### src/rtl/data_mem_responder.sv
// ---------------------------------------------------------------------------
// data_mem_responder
//
// Multi-cycle data memory sitting on the CPU load/store port. A request is
// captured in IDLE, the pipeline is held for LATENCY cycles, the word access
// is performed on an internal array and a one-cycle acknowledge is returned
// together with the read data and an error flag.
//
// Parameters:
//   LATENCY  cycles from the accept edge to ack_o, ack cycle included (1..15)
//   DEPTH    number of 32-bit words in the array
//
// Ports:
//   clk_i    single clock, rising edge
//   rst_i    asynchronous active-low reset
//   req_i    access request, held by the CPU until it sees ack_o
//   we_i     1 = store, 0 = load (valid with req_i)
//   addr_i   byte address (valid with req_i)
//   wdata_i  store data (valid with req_i)
//   rdata_o  registered load data, held until the next load/error completion
//   ack_o    registered one-cycle completion pulse
//   err_o    registered error qualifier, meaningful only with ack_o
//   stall_o  combinational pipeline hold request
// ---------------------------------------------------------------------------
module data_mem_responder #(
  parameter int LATENCY = 4,
  parameter int DEPTH   = 32
) (
  input  logic        clk_i,
  input  logic        rst_i,
  input  logic        req_i,
  input  logic        we_i,
  input  logic [31:0] addr_i,
  input  logic [31:0] wdata_i,
  output logic [31:0] rdata_o,
  output logic        ack_o,
  output logic        err_o,
  output logic        stall_o
);

  localparam int         AW       = (DEPTH > 1) ? $clog2(DEPTH) : 1;
  localparam logic [29:0] DEPTH_W = 30'(DEPTH);
  // BUSY runs LATENCY-1 cycles, so the countdown starts at LATENCY-2.
  localparam logic [3:0] CNT_INIT = (LATENCY >= 2) ? 4'(LATENCY - 2) : 4'd0;
  localparam bit         SINGLE   = (LATENCY == 1);

  typedef enum logic [1:0] {
    IDLE = 2'd0,
    BUSY = 2'd1,
    ACK  = 2'd2
  } state_t;

  state_t          r_state;
  logic [3:0]      r_cnt;
  logic            r_we;
  logic [AW-1:0]   r_idx;
  logic [31:0]     r_wdata;
  logic [31:0]     r_mem [DEPTH];

  logic            w_accept;
  logic            w_decErr;
  logic            w_busyDone;
  logic            w_directAcc;
  logic            w_accWe;
  logic [AW-1:0]   w_accIdx;
  logic [31:0]     w_accData;
  logic            w_memWrite;

  // Request decode. Accept is gated by reset so a held request cannot touch
  // the array while reset is asserted. With LATENCY=1 a valid access is done
  // straight from the inputs on the accept edge; otherwise the captured
  // registers drive the access at the end of BUSY.
  always_comb begin
    w_accept    = rst_i && (r_state == IDLE) && req_i;
    w_decErr    = (addr_i[1:0] != 2'b00) || (addr_i[31:2] >= DEPTH_W);
    w_busyDone  = (r_state == BUSY) && (r_cnt == 4'd0);
    w_directAcc = SINGLE && w_accept && !w_decErr;
    w_accWe     = w_directAcc ? we_i : r_we;
    w_accIdx    = w_directAcc ? addr_i[AW+1:2] : r_idx;
    w_accData   = w_directAcc ? wdata_i : r_wdata;
    w_memWrite  = (w_directAcc || w_busyDone) && w_accWe;
    stall_o     = rst_i && (((r_state == IDLE) && req_i) || (r_state == BUSY));
  end

  // Storage array. Deliberately outside the reset domain so its contents
  // survive a reset; writes only fire from the access points decoded above.
  always_ff @(posedge clk_i) begin
    if (w_memWrite) begin
      r_mem[w_accIdx] <= w_accData;
    end
  end

  // Control FSM with registered response outputs. Errors skip BUSY and
  // complete in the cycle after accept regardless of LATENCY. In ACK the
  // still-high req_i belongs to the completing transaction and is ignored.
  always_ff @(posedge clk_i or negedge rst_i) begin
    if (!rst_i) begin
      r_state <= IDLE;
      r_cnt   <= 4'd0;
      r_we    <= 1'b0;
      r_idx   <= '0;
      r_wdata <= 32'd0;
      rdata_o <= 32'd0;
      ack_o   <= 1'b0;
      err_o   <= 1'b0;
    end else begin
      ack_o <= 1'b0;
      case (r_state)
        IDLE: begin
          if (req_i) begin
            r_we    <= we_i;
            r_idx   <= addr_i[AW+1:2];
            r_wdata <= wdata_i;
            r_cnt   <= CNT_INIT;
            if (w_decErr) begin
              r_state <= ACK;
              ack_o   <= 1'b1;
              err_o   <= 1'b1;
              rdata_o <= 32'd0;
            end else if (SINGLE) begin
              r_state <= ACK;
              ack_o   <= 1'b1;
              err_o   <= 1'b0;
              if (!we_i) begin
                rdata_o <= r_mem[w_accIdx];
              end
            end else begin
              r_state <= BUSY;
            end
          end
        end
        BUSY: begin
          if (r_cnt != 4'd0) begin
            r_cnt <= r_cnt - 4'd1;
          end else begin
            r_state <= ACK;
            ack_o   <= 1'b1;
            err_o   <= 1'b0;
            if (!r_we) begin
              rdata_o <= r_mem[r_idx];
            end
          end
        end
        ACK: begin
          r_state <= IDLE;
          err_o   <= 1'b0;
        end
        default: begin
          r_state <= IDLE;
        end
      endcase
    end
  end

endmodule

### config.mk
export PLATFORM = ihp-sg13g2
export DESIGN_NAME = data_mem_responder
export DESIGN_NICKNAME = d
export VERILOG_FILES = /design/src/rtl/data_mem_responder.sv
export SDC_FILE = /design/constraint.sdc
export NUM_CORES = 1
export LEC_CHECK = 0
export ABC_AREA = 1
export BUFFER_PORTS_ARGS = -buffer_cell sg13g2_buf_2
export CORE_MARGIN = 20
export CORE_UTILIZATION = 45
export CTS_CLUSTER_SIZE = 8
export DETAILED_ROUTE_END_ITERATION = 10
export HOLD_SLACK_MARGIN = 0.06
export SETUP_SLACK_MARGIN = 0.3
export SLEW_MARGIN = 40
export SYNTH_ARGS = -nofsm -noshare
export SYNTH_HDL_FRONTEND = slang
export SYNTH_SLANG_ARGS = --single-unit
export TNS_END_PERCENT = 100
### constraint.sdc
create_clock -name clk_i -period 1.9 [get_ports clk_i]
set_input_delay 0.19 -clock clk_i [delete_from_list [all_inputs] [get_ports clk_i]]
set_output_delay 0.19 -clock clk_i [all_outputs]
set_load 0.02 [all_outputs]
==> impl_metrics.py, run 1 <==
metrics = {
    "power_and_ir_drop": {
        "leakage_nw": 8040,
        "power_density_mw_per_mm2": 468,
        "power.total_mw": 57.3,
        "irDropWorstVdd_mv": 33.0,
    },
    "worst_hold_path": {
        "holdCritPathClass": "in -> async",
    },
    "critical_path": {
        "critPathMaxStageDelay_ns": 0.23,
        "combined_buffer_and_inverter_count_along_the_critical_path": 5,
        "timing_worst_setup_path_type": "reg -> reg",
        "timing.critical_path.arrival_ns": 1.87,
        "crit_fanout": 8,
        "path_cells": "inv_4 -> nand2_1 -> buf_8 -> buf_8 -> buf_4 -> buf_2 -> nor2b_1 -> nor2_1 -> nand2_1 -> nand2_1 -> nand2_1 -> nor2_1 -> nand2_1 -> nand2_2 -> nand2_1",
        "path_common_cell": "sg13g2_nand2_1",
        "critical_path.slowest_cell": "sg13g2_dfrbpq_2",
        "critical_path.endpoint_type": "flop",
        "critPathTopFamily": "simple AND/OR/NAND/NOR gates",
        "critical_path.startpoint_type": "flop",
        "worstPathRequired_ns": 2.20,
    },
    "status": {
        "result_of_the_run": "finished with violations",
        "violations_in_the_final_reports": "fanout limit",
    },
    "detailed_routing": {
        "total_via_count_in_the_routed_design": 44761,
        "drt_iter0_markers": 2096,
        "metal2Wirelength_mm": 120,
        "detail_route_metal4_wl_mm": 7.37,
        "avgRoutedWirePerCell_um": 29.7,
        "antenna_left": 0,
        "wl_metal3_mm": 110,
        "drt_first_pass_iters": 5,
        "drc_errors": 0,
        "final_wirelength_mm": 237,
        "avgViaCountPerCell": 5.59,
    },
    "final_layout": {
        "layout-drive-gt1-share_pct": 21.6,
        "antenna_cells_inserted": 0,
        "seq_area_mm2": 0.0540,
        "layout.filler_cells": 13528,
        "fin_cells": 8003,
        "multiInputGateArea_mm2": 0.0404,
        "synthToLayoutAreaGrowth_pct": 12.5,
        "fin_nets": 8062,
        "finish.utilization_pct": 51.1,
    },
    "global_route": {
        "grt_util_all_layers_pct": 10.6,
        "grt_remaining_overflow": 0,
        "antenna_violations_before_repair": 0,
        "grt_pass1_wl_mm": 346,
        "first_global_vias": 45232,
        "maximum_number_of_pins_on_one_net_before_global_route_repair": 17,
    },
    "placed_design": {
        "io_buffer_count": 102,
        "hpwl_mm": 177,
        "cells_after_dpl": 7696,
        "routabilityCongestion": 0.475,
    },
    "timing": {
        "achievable-frequency_ghz": 0.636,
        "final_hold_fails": 0,
        "finClkSkew_ns": 0.0158,
        "report.final.slew_viol_count": 0,
        "final.setup.tns_ns": 0,
        "drv_fanout": 1,
        "setup-violations-final": 0,
        "rsz0062_at_grt": "yes",
        "worst_slew_pin_slew_ns": 0.400,
        "fin_crit_ns": 1.57,
        "final.period_utilization_pct": 82.7,
        "maxSlewHeadroom_pct": 84.0,
    },
    "die": {
        "die-width_um": 532,
        "tapCellCount": 0,
        "chipHeight_um": 532,
        "floorplan.core_area_mm2": 0.240,
        "pin_count": 103,
        "row_count": 129,
        "start_util_pct": 45.4,
        "die_area_mm2": 0.283,
    },
    "cts": {
        "path_clk_slew_ns": 0.03,
        "maximum_clock_insertion_buffer_count": 4,
        "cts.root.buffer_cell": "sg13g2_buf_16",
        "clock_tree.htree_level_count": 5,
        "clock_latency_ns": 0.43,
        "cts_tree": "done",
        "cts-buffers-inserted": 187,
        "numClockSinks": 1102,
    },
    "synthesis": {
        "leading_register_cell_type_out_of_synthesis": "sg13g2_dfrbpq_1",
        "yosysWarningCount": 1,
        "seq_area_frac_synth_pct": 49.6,
        "netlist_instances": 6246,
        "yosys_register_bits": 1102,
        "netlist_area_mm2": 0.109,
        "synth_cell_type_count": 25,
        "postSynthAreaPerCell_um2": 17.4,
    },
    "run": {
        "maxCapViolCount": 0,
    },
}
-- synth_stat cells (3+ instances only) --
master | number | area share [%]
sg13g2_inv_1 | 73 | 0.37
sg13g2_buf_4 | 34 | 0.45
sg13g2_buf_16 | 224 | 9.3
sg13g2_o21ai_1 | 1031 | 8.6
sg13g2_buf_1 | 108 | 0.72
sg13g2_nand2_1 | 980 | 6.5
sg13g2_dfrbpq_1 | 1102 | 50
sg13g2_nor2_2 | 3 | 0.030
sg13g2_nand2_2 | 867 | 8.7
sg13g2_nor2b_1 | 960 | 8.0
sg13g2_buf_2 | 29 | 0.24
sg13g2_nor2_1 | 596 | 4.0
sg13g2_buf_8 | 107 | 2.3
sg13g2_a21oi_1 | 71 | 0.59
sg13g2_nor3_1 | 41 | 0.34
sg13g2_inv_4 | 4 | 0.040
sg13g2_nand3_1 | 4 | 0.033
sg13g2_nor3_2 | 5 | 0.075
-- path summary, 6_finish.rpt --
path | from | end | slack, ns | depth (start not counted)
max in group asynchronous | rst_i | r_wdata[8]$_DFFE_PN0P_ | 1.21 | 3
setup reg to reg | r_idx[1]$_DFFE_PN0P_ | rdata_o[16]$_DFFE_PN0P_ | 0.33 | 15
min in group clk_i | addr_i[18] | err_o$_DFFE_PN0P_ | 0.21 | 6
hold / removal | rst_i | r_state[0]$_DFFE_PN0P_ | 0.13 | 1
hold reg to reg | r_mem[2][20]$_DFFE_PP_ | r_mem[2][20]$_DFFE_PP_ | 0.28 | 2
setup / recovery | r_idx[1]$_DFFE_PN0P_ | rdata_o[16]$_DFFE_PN0P_ | 0.33 | 15
-- state kept, by name, indices dropped and copies added (netlist names) --
register,flops
err_o,1
rdata_o,32
r_mem,1024
r_we,1
r_state,2
ack_o,1
r_wdata,32
r_idx,5
r_cnt,4
-- per-stage QoR --
step	hold WS [ns]	cell area, um^2	setup slack (ns)
global route	0.0875	122000	0.214
finish	0.126	122000	0.328
floorplan	0.264	116000	0.715
global placement	0.275	111000	0.0431
detailed placement	0.278	111000	0.0117
CTS	0.0717	121000	0.260
-- power by group --
part | total (mW) | switching [mW] | internal, mW
sequential | 31.6 | 0.0365 | 31.5
clock | 22.6 | 7.50 | 15.1
combinational | 3.14 | 2.31 | 0.829
total | 57.3 | 9.85 | 47.4
-- area by class of cell --
class | count | area share (%)
sequential | 1102 | 44.1
timing repair buffer | 1038 | 9.14
multi-input combinational | 4564 | 33.0
clock buffer | 197 | 7.30
clock inverter | 1 | 0.00593
tie | 1024 | 6.07
inverter | 77 | 0.365
-- per-layer routing --
layer,vias up,part of all wire (%),GRT usage [%]
Metal1,23104,-,-
Metal2,20729,51,24.7
Metal3,908,46,18.2
Metal4,20,3.1,0.149
Metal5,-,0.12,0
-- kinds of logic after synthesis --
kind of cell | count (synthesis) | synth area share (%)
compound gates | 1103 | 9.20
buf+inv | 579 | 13.5
flops | 1102 | 49.6
mux | 1 | 0.0167
other cells | 1 | 0.00667
simple gates | 3460 | 27.7
-- repair_timing --
action | in CTS | in global routing
gates cloned | 0 | 0
endpoints found under the hold margin | 40 | 0
resized for setup | 99 | 239
pin swaps | 15 | 12
setup endpoints to repair | 722 | 780
setup buffers | 45 | 19
hold buffers | 45 | 0
-- placed cells by master (no fill, tap or decap) --
| cell | count |
|---|---|
| sg13g2_dfrbpq_1 | 1100 |
| sg13g2_o21ai_1 | 1031 |
| sg13g2_tiehi | 1024 |
| sg13g2_nor2b_1 | 960 |
| sg13g2_nand2_1 | 944 |
| sg13g2_nand2_2 | 903 |
| sg13g2_nor2_1 | 573 |
| sg13g2_buf_1 | 414 |
| sg13g2_buf_2 | 319 |
| sg13g2_buf_16 | 198 |
| sg13g2_buf_4 | 176 |
| sg13g2_buf_8 | 83 |
| sg13g2_a21oi_1 | 71 |
| sg13g2_inv_1 | 70 |
| sg13g2_dlygate4sd3_1 | 44 |
| sg13g2_nor3_1 | 38 |
| sg13g2_nor2_2 | 26 |
| sg13g2_nor3_2 | 8 |
| sg13g2_inv_2 | 4 |
| sg13g2_nand3_1 | 4 |
| sg13g2_inv_4 | 4 |
| sg13g2_dfrbpq_2 | 2 |
| sg13g2_nor4_2 | 1 |
| sg13g2_mux2_1 | 1 |
| sg13g2_and2_1 | 1 |
| sg13g2_nand2b_1 | 1 |
| sg13g2_a21o_1 | 1 |
| sg13g2_nand2b_2 | 1 |
| sg13g2_dlygate4sd2_1 | 1 |
No activity file was read; power rests on OpenSTA's default activity.
==> run 2, diff against run 1 <==
ABC_AREA = 0   (was 1)
PLACE_DENSITY = 0.65   (was unset)
clock period = 1.35 ns   (was 1.9 ns; I/O delays follow)
==> impl_metrics.py, run 2 <==
metrics = {
    "timing": {
        "rsz0062_at_grt": "yes",
        "drv_fanout": 1,
        "finClkSkew_ns": 0.0229,
        "report.final.slew_viol_count": 0,
        "fin_crit_ns": 1.63,
        "maxSlewHeadroom_pct": 87.0,
        "timing.final.ws_setup_ns": -0.276,
        "final.period_utilization_pct": 120,
        "final_hold_fails": 0,
        "achievable-frequency_ghz": 0.615,
        "worst_slew_pin_slew_ns": 0.327,
        "worst_hold_slack_after_final_layout_ns": 0.156,
        "final.setup.tns_ns": -188.50,
        "setup-violations-final": 1068,
    },
    "cts": {
        "cts.root.buffer_cell": "sg13g2_buf_16",
        "clock_latency_ns": 0.43,
        "clock_tree.htree_level_count": 5,
        "path_clk_slew_ns": 0.03,
        "numClockSinks": 1102,
        "cts_tree": "done",
        "maximum_clock_insertion_buffer_count": 4,
        "cts-buffers-inserted": 187,
    },
    "global_route": {
        "antenna_violations_before_repair": 0,
        "maximum_number_of_pins_on_one_net_before_global_route_repair": 17,
        "first_global_vias": 38149,
        "grt_pass1_wl_mm": 321,
        "grt_util_all_layers_pct": 11.1,
        "grt_remaining_overflow": 0,
    },
    "detailed_routing": {
        "drt_first_pass_iters": 5,
        "drc_errors": 0,
        "drt_iter0_markers": 1828,
        "total_via_count_in_the_routed_design": 36562,
        "avgViaCountPerCell": 6.09,
        "avgRoutedWirePerCell_um": 38.1,
        "final_wirelength_mm": 228,
        "antenna_left": 0,
    },
    "status": {
        "result_of_the_run": "finished with violations",
        "violations_in_the_final_reports": "fanout limit, setup timing",
    },
    "die": {
        "pin_count": 103,
        "start_util_pct": 45.5,
        "die_area_mm2": 0.256,
        "chipHeight_um": 506,
        "floorplan.core_area_mm2": 0.215,
        "tapCellCount": 0,
        "die-width_um": 506,
        "row_count": 122,
    },
    "synthesis": {
        "leading_register_cell_type_out_of_synthesis": "sg13g2_dfrbpq_1",
        "postSynthAreaPerCell_um2": 24.1,
        "netlist_instances": 4048,
        "synth.area.top_cells": "sg13g2_dfrbpq_1 (55%), sg13g2_mux2_1 (29%), sg13g2_nand3_1 (4.2%), sg13g2_buf_16 (2.4%), sg13g2_nand4_1 (1.4%)",
        "synth_top_area_cell": "sg13g2_dfrbpq_1",
        "netlist_area_mm2": 0.0977,
        "synth_cell_type_count": 31,
        "yosysWarningCount": 1,
        "netlist_top_cells_count": "sg13g2_mux2_1 (1,575), sg13g2_dfrbpq_1 (1,102), sg13g2_nand3_1 (452)",
        "post-synth-top-area-fraction_pct": 55.3,
        "yosys_register_bits": 1102,
        "library_cell_with_the_highest_instance_count_after_synthesis": "sg13g2_mux2_1",
        "seq_area_frac_synth_pct": 55.3,
    },
    "final_layout": {
        "biggestRegsByFlops": "r_mem: 1024 flops, r_wdata: 32 flops, rdata_o: 32 flops",
        "layout.cells.most_common": "sg13g2_mux2_1",
        "fin_nets": 6061,
        "largest_register": "r_mem",
        "fin_cells": 6002,
        "largest_reg_flops": 1024,
        "layout-drive-gt1-share_pct": 18.3,
        "antenna_cells_inserted": 0,
        "synthToLayoutAreaGrowth_pct": 35.3,
        "layout.filler_cells": 9599,
        "layout.cells.most_common_list": "sg13g2_mux2_1 (1,573), sg13g2_dfrbpq_1 (1,086), sg13g2_tiehi (1,024)",
    },
    "critical_path": {
        "critical_path.startpoint_type": "flop",
        "critical_path.endpoint_type": "flop",
        "worstPathRequired_ns": 1.65,
        "timing.critical_path.arrival_ns": 1.92,
        "timing_worst_setup_path_type": "reg -> reg",
        "crit_fanout": 8,
    },
    "power_and_ir_drop": {
        "power_frac_clock_pct": 37.7,
        "net-switching-power_mw": 14.4,
        "power.combinational.fraction_pct": 9.1,
        "leakage_nw": 6550,
        "seq_power_share_pct": 53.2,
        "irDropWorstVdd_mv": 38.1,
        "power_density_mw_per_mm2": 636,
        "netSwitchingFraction_pct": 17.2,
        "power_report.internal_total_mw": 69.6,
    },
    "placed_design": {
        "routabilityCongestion": 0.476,
        "hpwl_mm": 165,
        "cells_after_dpl": 5582,
        "io_buffer_count": 102,
    },
    "worst_hold_path": {
        "holdCritPathClass": "in -> reg",
    },
    "run": {
        "maxCapViolCount": 0,
    },
}
==> run 2: power groups by stage <==
stage	clock (mW)	combinational, mW	sequential (mW)
6_report	31.7	7.63	44.7
2_1_floorplan	0	3.31	44.8
4_1_cts	31.7	6.96	44.7
3_5_place_dp	0	6.13	45.0
5_1_grt	33.0	8.05	44.7
3_3_place_gp	0	6.08	45.0
==> run 2: what timing repair did <==
item,CTS,global route
endpoints found under the hold margin,41,0
pin swaps,112,118
resized for setup,485,168
hold buffers,41,0
setup buffers,98,83
setup endpoints to repair,1106,1118
==> run 2: kinds of logic (layout without fill, tap and decap cells) <==
group / after synthesis / count (layout) / share of synthesized area (%)
AND/OR/NAND/NOR: 819 / 819 / 7.85
flip-flops: 1102 / 1102 / 55.3
AO/OA/AOI/OAI: 75 / 75 / 0.764
buffers and inverters: 476 / 1407 / 6.84
other: 1 / 1024 / 0.00743
multiplexers: 1575 / 1575 / 29.3
==> run 2: worst paths after layout <==
kind | start | endpoint | slack, ns | depth (start not counted)
setup / recovery | r_cnt[2]$_DFFE_PN0P_ | r_mem[8][12]$_DFFE_PP_ | -0.28 | 10
hold / removal | addr_i[25] | r_state[0]$_DFFE_PN0P_ | 0.16 | 7
setup reg to reg | r_cnt[2]$_DFFE_PN0P_ | r_mem[8][12]$_DFFE_PP_ | -0.28 | 10
min in group asynchronous | rst_i | r_wdata[14]$_DFFE_PN0P_ | 0.19 | 2
max in group asynchronous | rst_i | ack_o$_DFF_PN0_ | 0.79 | 2
hold reg to reg | r_mem[20][4]$_DFFE_PP_ | r_mem[20][4]$_DFFE_PP_ | 0.31 | 1
==> run 2: cell type report <==
type | count | area [um^2] | share of cell area, %
Sequential cell | 1102 | 54000 | 40.9
Multi-Input combinational cell | 2469 | 37500 | 28.3
Timing Repair Buffer | 1203 | 24300 | 18.4
Clock buffer | 197 | 8940 | 6.76
Tie cell | 1024 | 7430 | 5.62
Inverter | 6 | 32.7 | 0.0247
Clock inverter | 1 | 7.26 | 0.00549
==> run 2: metal layers <==
layer / vias up / track usage [%] / routed length (um)
Metal3: 887 / 19.1 / 107000
Metal2: 17275 / 25.4 / 114000
Metal1: 18378 / - / -
Metal4: 22 / 0.258 / 7680
Metal5: - / 0.0315 / 304
==> run 2: per-stage QoR <==
stage                     setup slack, ns  utilization, %  area (um^2)  power [mW]
after floorplan                   -0.0173               -       106000        48.1
after global placement             -0.417            52.6       113000        51.1
after detailed placement           -0.503            52.6       113000        51.2
after CTS                          -0.203            60.1       129000        83.4
after global routing               -0.367            61.6       132000        85.8
final                              -0.276            61.6       132000        84.0
==> run 2: critical path, cell delays in order, from the launching register on <==
cell and delay [ns]:
sg13g2_dfrbpq_1 0.21, sg13g2_or4_1 0.23, sg13g2_nor4_2 0.11, sg13g2_buf_2 0.15, sg13g2_nand2_2 0.07, sg13g2_buf_2 0.10
sg13g2_nor3_2 0.14, sg13g2_buf_2 0.14, sg13g2_buf_8 0.09, sg13g2_buf_16 0.09, sg13g2_mux2_1 0.16
==> run 3, diff against run 2 <==
ABC_AREA = 1   (was 0)
PLACE_DENSITY = unset   (was 0.65)
==> impl_metrics.py, run 3 (synthesis gave the netlist of run 1 again) <==
metrics = {
    "status": {
        "violations_in_the_final_reports": "fanout limit, setup timing",
        "result_of_the_run": "finished with violations",
    },
    "global_route": {
        "grt_pass1_wl_mm": 353,
        "grt_util_all_layers_pct": 10.8,
        "antenna_violations_before_repair": 2,
        "grt_remaining_overflow": 0,
        "first_global_vias": 46062,
        "maximum_number_of_pins_on_one_net_before_global_route_repair": 17,
    },
    "power_and_ir_drop": {
        "seq_power_share_pct": 53.7,
        "netSwitchingFraction_pct": 17.2,
        "power_report.internal_total_mw": 68.5,
        "power.total_mw": 82.7,
        "irDropWorstVdd_mv": 25.2,
        "leakage_nw": 7510,
        "power_density_mw_per_mm2": 597,
        "net-switching-power_mw": 14.2,
        "power_frac_clock_pct": 38.4,
        "power.combinational.fraction_pct": 7.9,
    },
    "final_layout": {
        "biggestRegsByFlops": "r_mem: 1024 flops, r_wdata: 32 flops, rdata_o: 32 flops",
        "layout-drive-gt1-share_pct": 29.9,
        "multiInputGateArea_mm2": 0.0419,
        "layout.cells.most_common": "sg13g2_nand2_2",
        "largest_register": "r_mem",
        "fin_nets": 8354,
        "antenna_cells_inserted": 0,
        "largest_reg_flops": 1024,
        "layout.cells.most_common_list": "sg13g2_nand2_2 (1,119), sg13g2_dfrbpq_1 (1,095), sg13g2_o21ai_1 (1,031)",
        "layout.filler_cells": 12142,
        "finish.utilization_pct": 57.8,
        "synthToLayoutAreaGrowth_pct": 27.2,
        "seq_area_mm2": 0.0540,
    },
    "detailed_routing": {
        "drc_errors": 0,
        "final_wirelength_mm": 244,
        "avgRoutedWirePerCell_um": 29.4,
        "detail_route_metal4_wl_mm": 9.45,
        "metal2Wirelength_mm": 126,
        "avgViaCountPerCell": 5.58,
        "wl_metal3_mm": 108,
        "drt_iter0_markers": 2395,
        "total_via_count_in_the_routed_design": 46250,
        "antenna_left": 0,
        "drt_first_pass_iters": 4,
    },
    "run": {
        "maxCapViolCount": 0,
    },
    "critical_path": {
        "reg2reg_depth": 19,
        "timing.critical_path.arrival_ns": 1.92,
        "crit_fanout": 2,
        "timing_worst_setup_path_type": "reg -> reg",
        "worst-r2r-setup-slack_ns": -0.27,
        "worst_r2r_startpoint": "r_state[1]$_DFFE_PN0P_",
        "worstPathRequired_ns": 1.65,
        "critical_path.endpoint_type": "flop",
        "critical_path.startpoint_type": "flop",
        "rr_endpoint": "err_o$_DFFE_PN0P_",
    },
    "die": {
        "die-width_um": 532,
        "row_count": 129,
        "start_util_pct": 45.4,
        "floorplan.core_area_mm2": 0.240,
        "pin_count": 103,
        "die_area_mm2": 0.283,
        "tapCellCount": 0,
        "chipHeight_um": 532,
    },
    "cts": {
        "numClockSinks": 1102,
        "path_clk_slew_ns": 0.03,
        "clock_latency_ns": 0.45,
        "cts.root.buffer_cell": "sg13g2_buf_16",
        "cts-buffers-inserted": 187,
        "maximum_clock_insertion_buffer_count": 4,
        "clock_tree.htree_level_count": 5,
        "cts_tree": "done",
    },
    "timing": {
        "final_hold_fails": 0,
        "fin_crit_ns": 1.62,
        "report.final.slew_viol_count": 0,
        "rsz0062_at_grt": "yes",
        "worst_slew_pin_slew_ns": 0.426,
        "drv_fanout": 1,
        "final.period_utilization_pct": 120,
        "final.setup.tns_ns": -41.88,
        "finClkSkew_ns": 0.0307,
        "achievable-frequency_ghz": 0.617,
        "timing.final.ws_setup_ns": -0.271,
        "maxSlewHeadroom_pct": 83.0,
        "setup-violations-final": 870,
    },
    "placed_design": {
        "hpwl_mm": 177,
        "worst_setup_timing_slack_at_the_placement_stage_ns": -0.296,
        "routabilityCongestion": 0.472,
        "io_buffer_count": 102,
    },
    "worst_hold_path": {
        "holdCritPathClass": "in -> async",
    },
}
==> run 3: worst max-delay path, cell delays in order (launching register included) <==
cell             delay [ns]
sg13g2_dfrbpq_1        0.17
sg13g2_buf_2           0.09
sg13g2_nor2_2          0.06
sg13g2_buf_2           0.09
sg13g2_buf_2           0.08
sg13g2_buf_2           0.07
sg13g2_buf_2           0.07
sg13g2_buf_2           0.07
sg13g2_buf_2           0.07
sg13g2_buf_2           0.07
sg13g2_buf_2           0.06
sg13g2_buf_2           0.07
sg13g2_buf_2           0.07
sg13g2_buf_2           0.07
sg13g2_buf_2           0.07
sg13g2_buf_2           0.07
sg13g2_nand3_1         0.08
sg13g2_nand2_1         0.05
sg13g2_inv_1           0.03
sg13g2_o21ai_1         0.08
==> run 3: stage by stage <==
| stage | std cells | instance area, um^2 | hold WS (ns) |
|---|---|---|---|
| 2_1_floorplan | 7269 | 117000 | 0.232 |
| 3_3_place_gp | 7840 | 118000 | 0.273 |
| 3_5_place_dp | 7841 | 118000 | 0.277 |
| 4_1_cts | 8201 | 133000 | 0.121 |
| 5_1_grt | 8295 | 138000 | 0.114 |
| 6_report | 8295 | 138000 | 0.226 |
==> run 3: worst max path at each step <==
stage | start | to | cells after the start
2_1_floorplan | r_cnt[0]$_DFFE_PN0P_ | r_mem[2][0]$_DFFE_PP_ | 12
3_3_place_gp | r_idx[3]$_DFFE_PN0P_ | rdata_o[29]$_DFFE_PN0P_ | 11
3_5_place_dp | r_idx[3]$_DFFE_PN0P_ | r_mem[14][4]$_DFFE_PP_ | 7
4_1_cts | r_idx[1]$_DFFE_PN0P_ | r_mem[7][10]$_DFFE_PP_ | 9
5_1_grt | r_state[1]$_DFFE_PN0P_ | err_o$_DFFE_PN0P_ | 19
6_report | r_state[1]$_DFFE_PN0P_ | err_o$_DFFE_PN0P_ | 19
==> run 3: power by group through the flow <==
stage | combinational, mW | clock, mW | sequential, mW
global placement | 4.84 | 0 | 44.8
finish | 6.53 | 31.8 | 44.4
CTS | 5.88 | 31.8 | 44.4
detailed placement | 4.86 | 0 | 44.8
floorplan | 2.89 | 0 | 44.8
global route | 6.96 | 33.1 | 44.4
==> run 3: final cells by class <==
cell class              instances  area share, %
clock buffers                 197           6.45
clock inverters                 1        0.00524
inverters                      77          0.338
multi-input cells            4564           30.3
flip-flops and latches       1102           39.0
tie cells                    1024           5.37
repair buffers               1330           18.6
==> run 3: routing by layer <==
layer / share of wire [%] / vias to the layer above / global-route usage (%)
Metal3: 44 / 1067 / 17.9
Metal5: 0.029 / - / 0
Metal4: 3.9 / 4 / 0.219
Metal1: - / 23726 / -
Metal2: 52 / 21453 / 25.8
==> run 3: timing repair <==
item,in CTS,in global routing
resized for setup,537,521
endpoints found under the hold margin,41,0
pin swaps,136,133
endpoints found under the setup margin,1101,1118
hold buffers,42,0
setup buffers,120,94
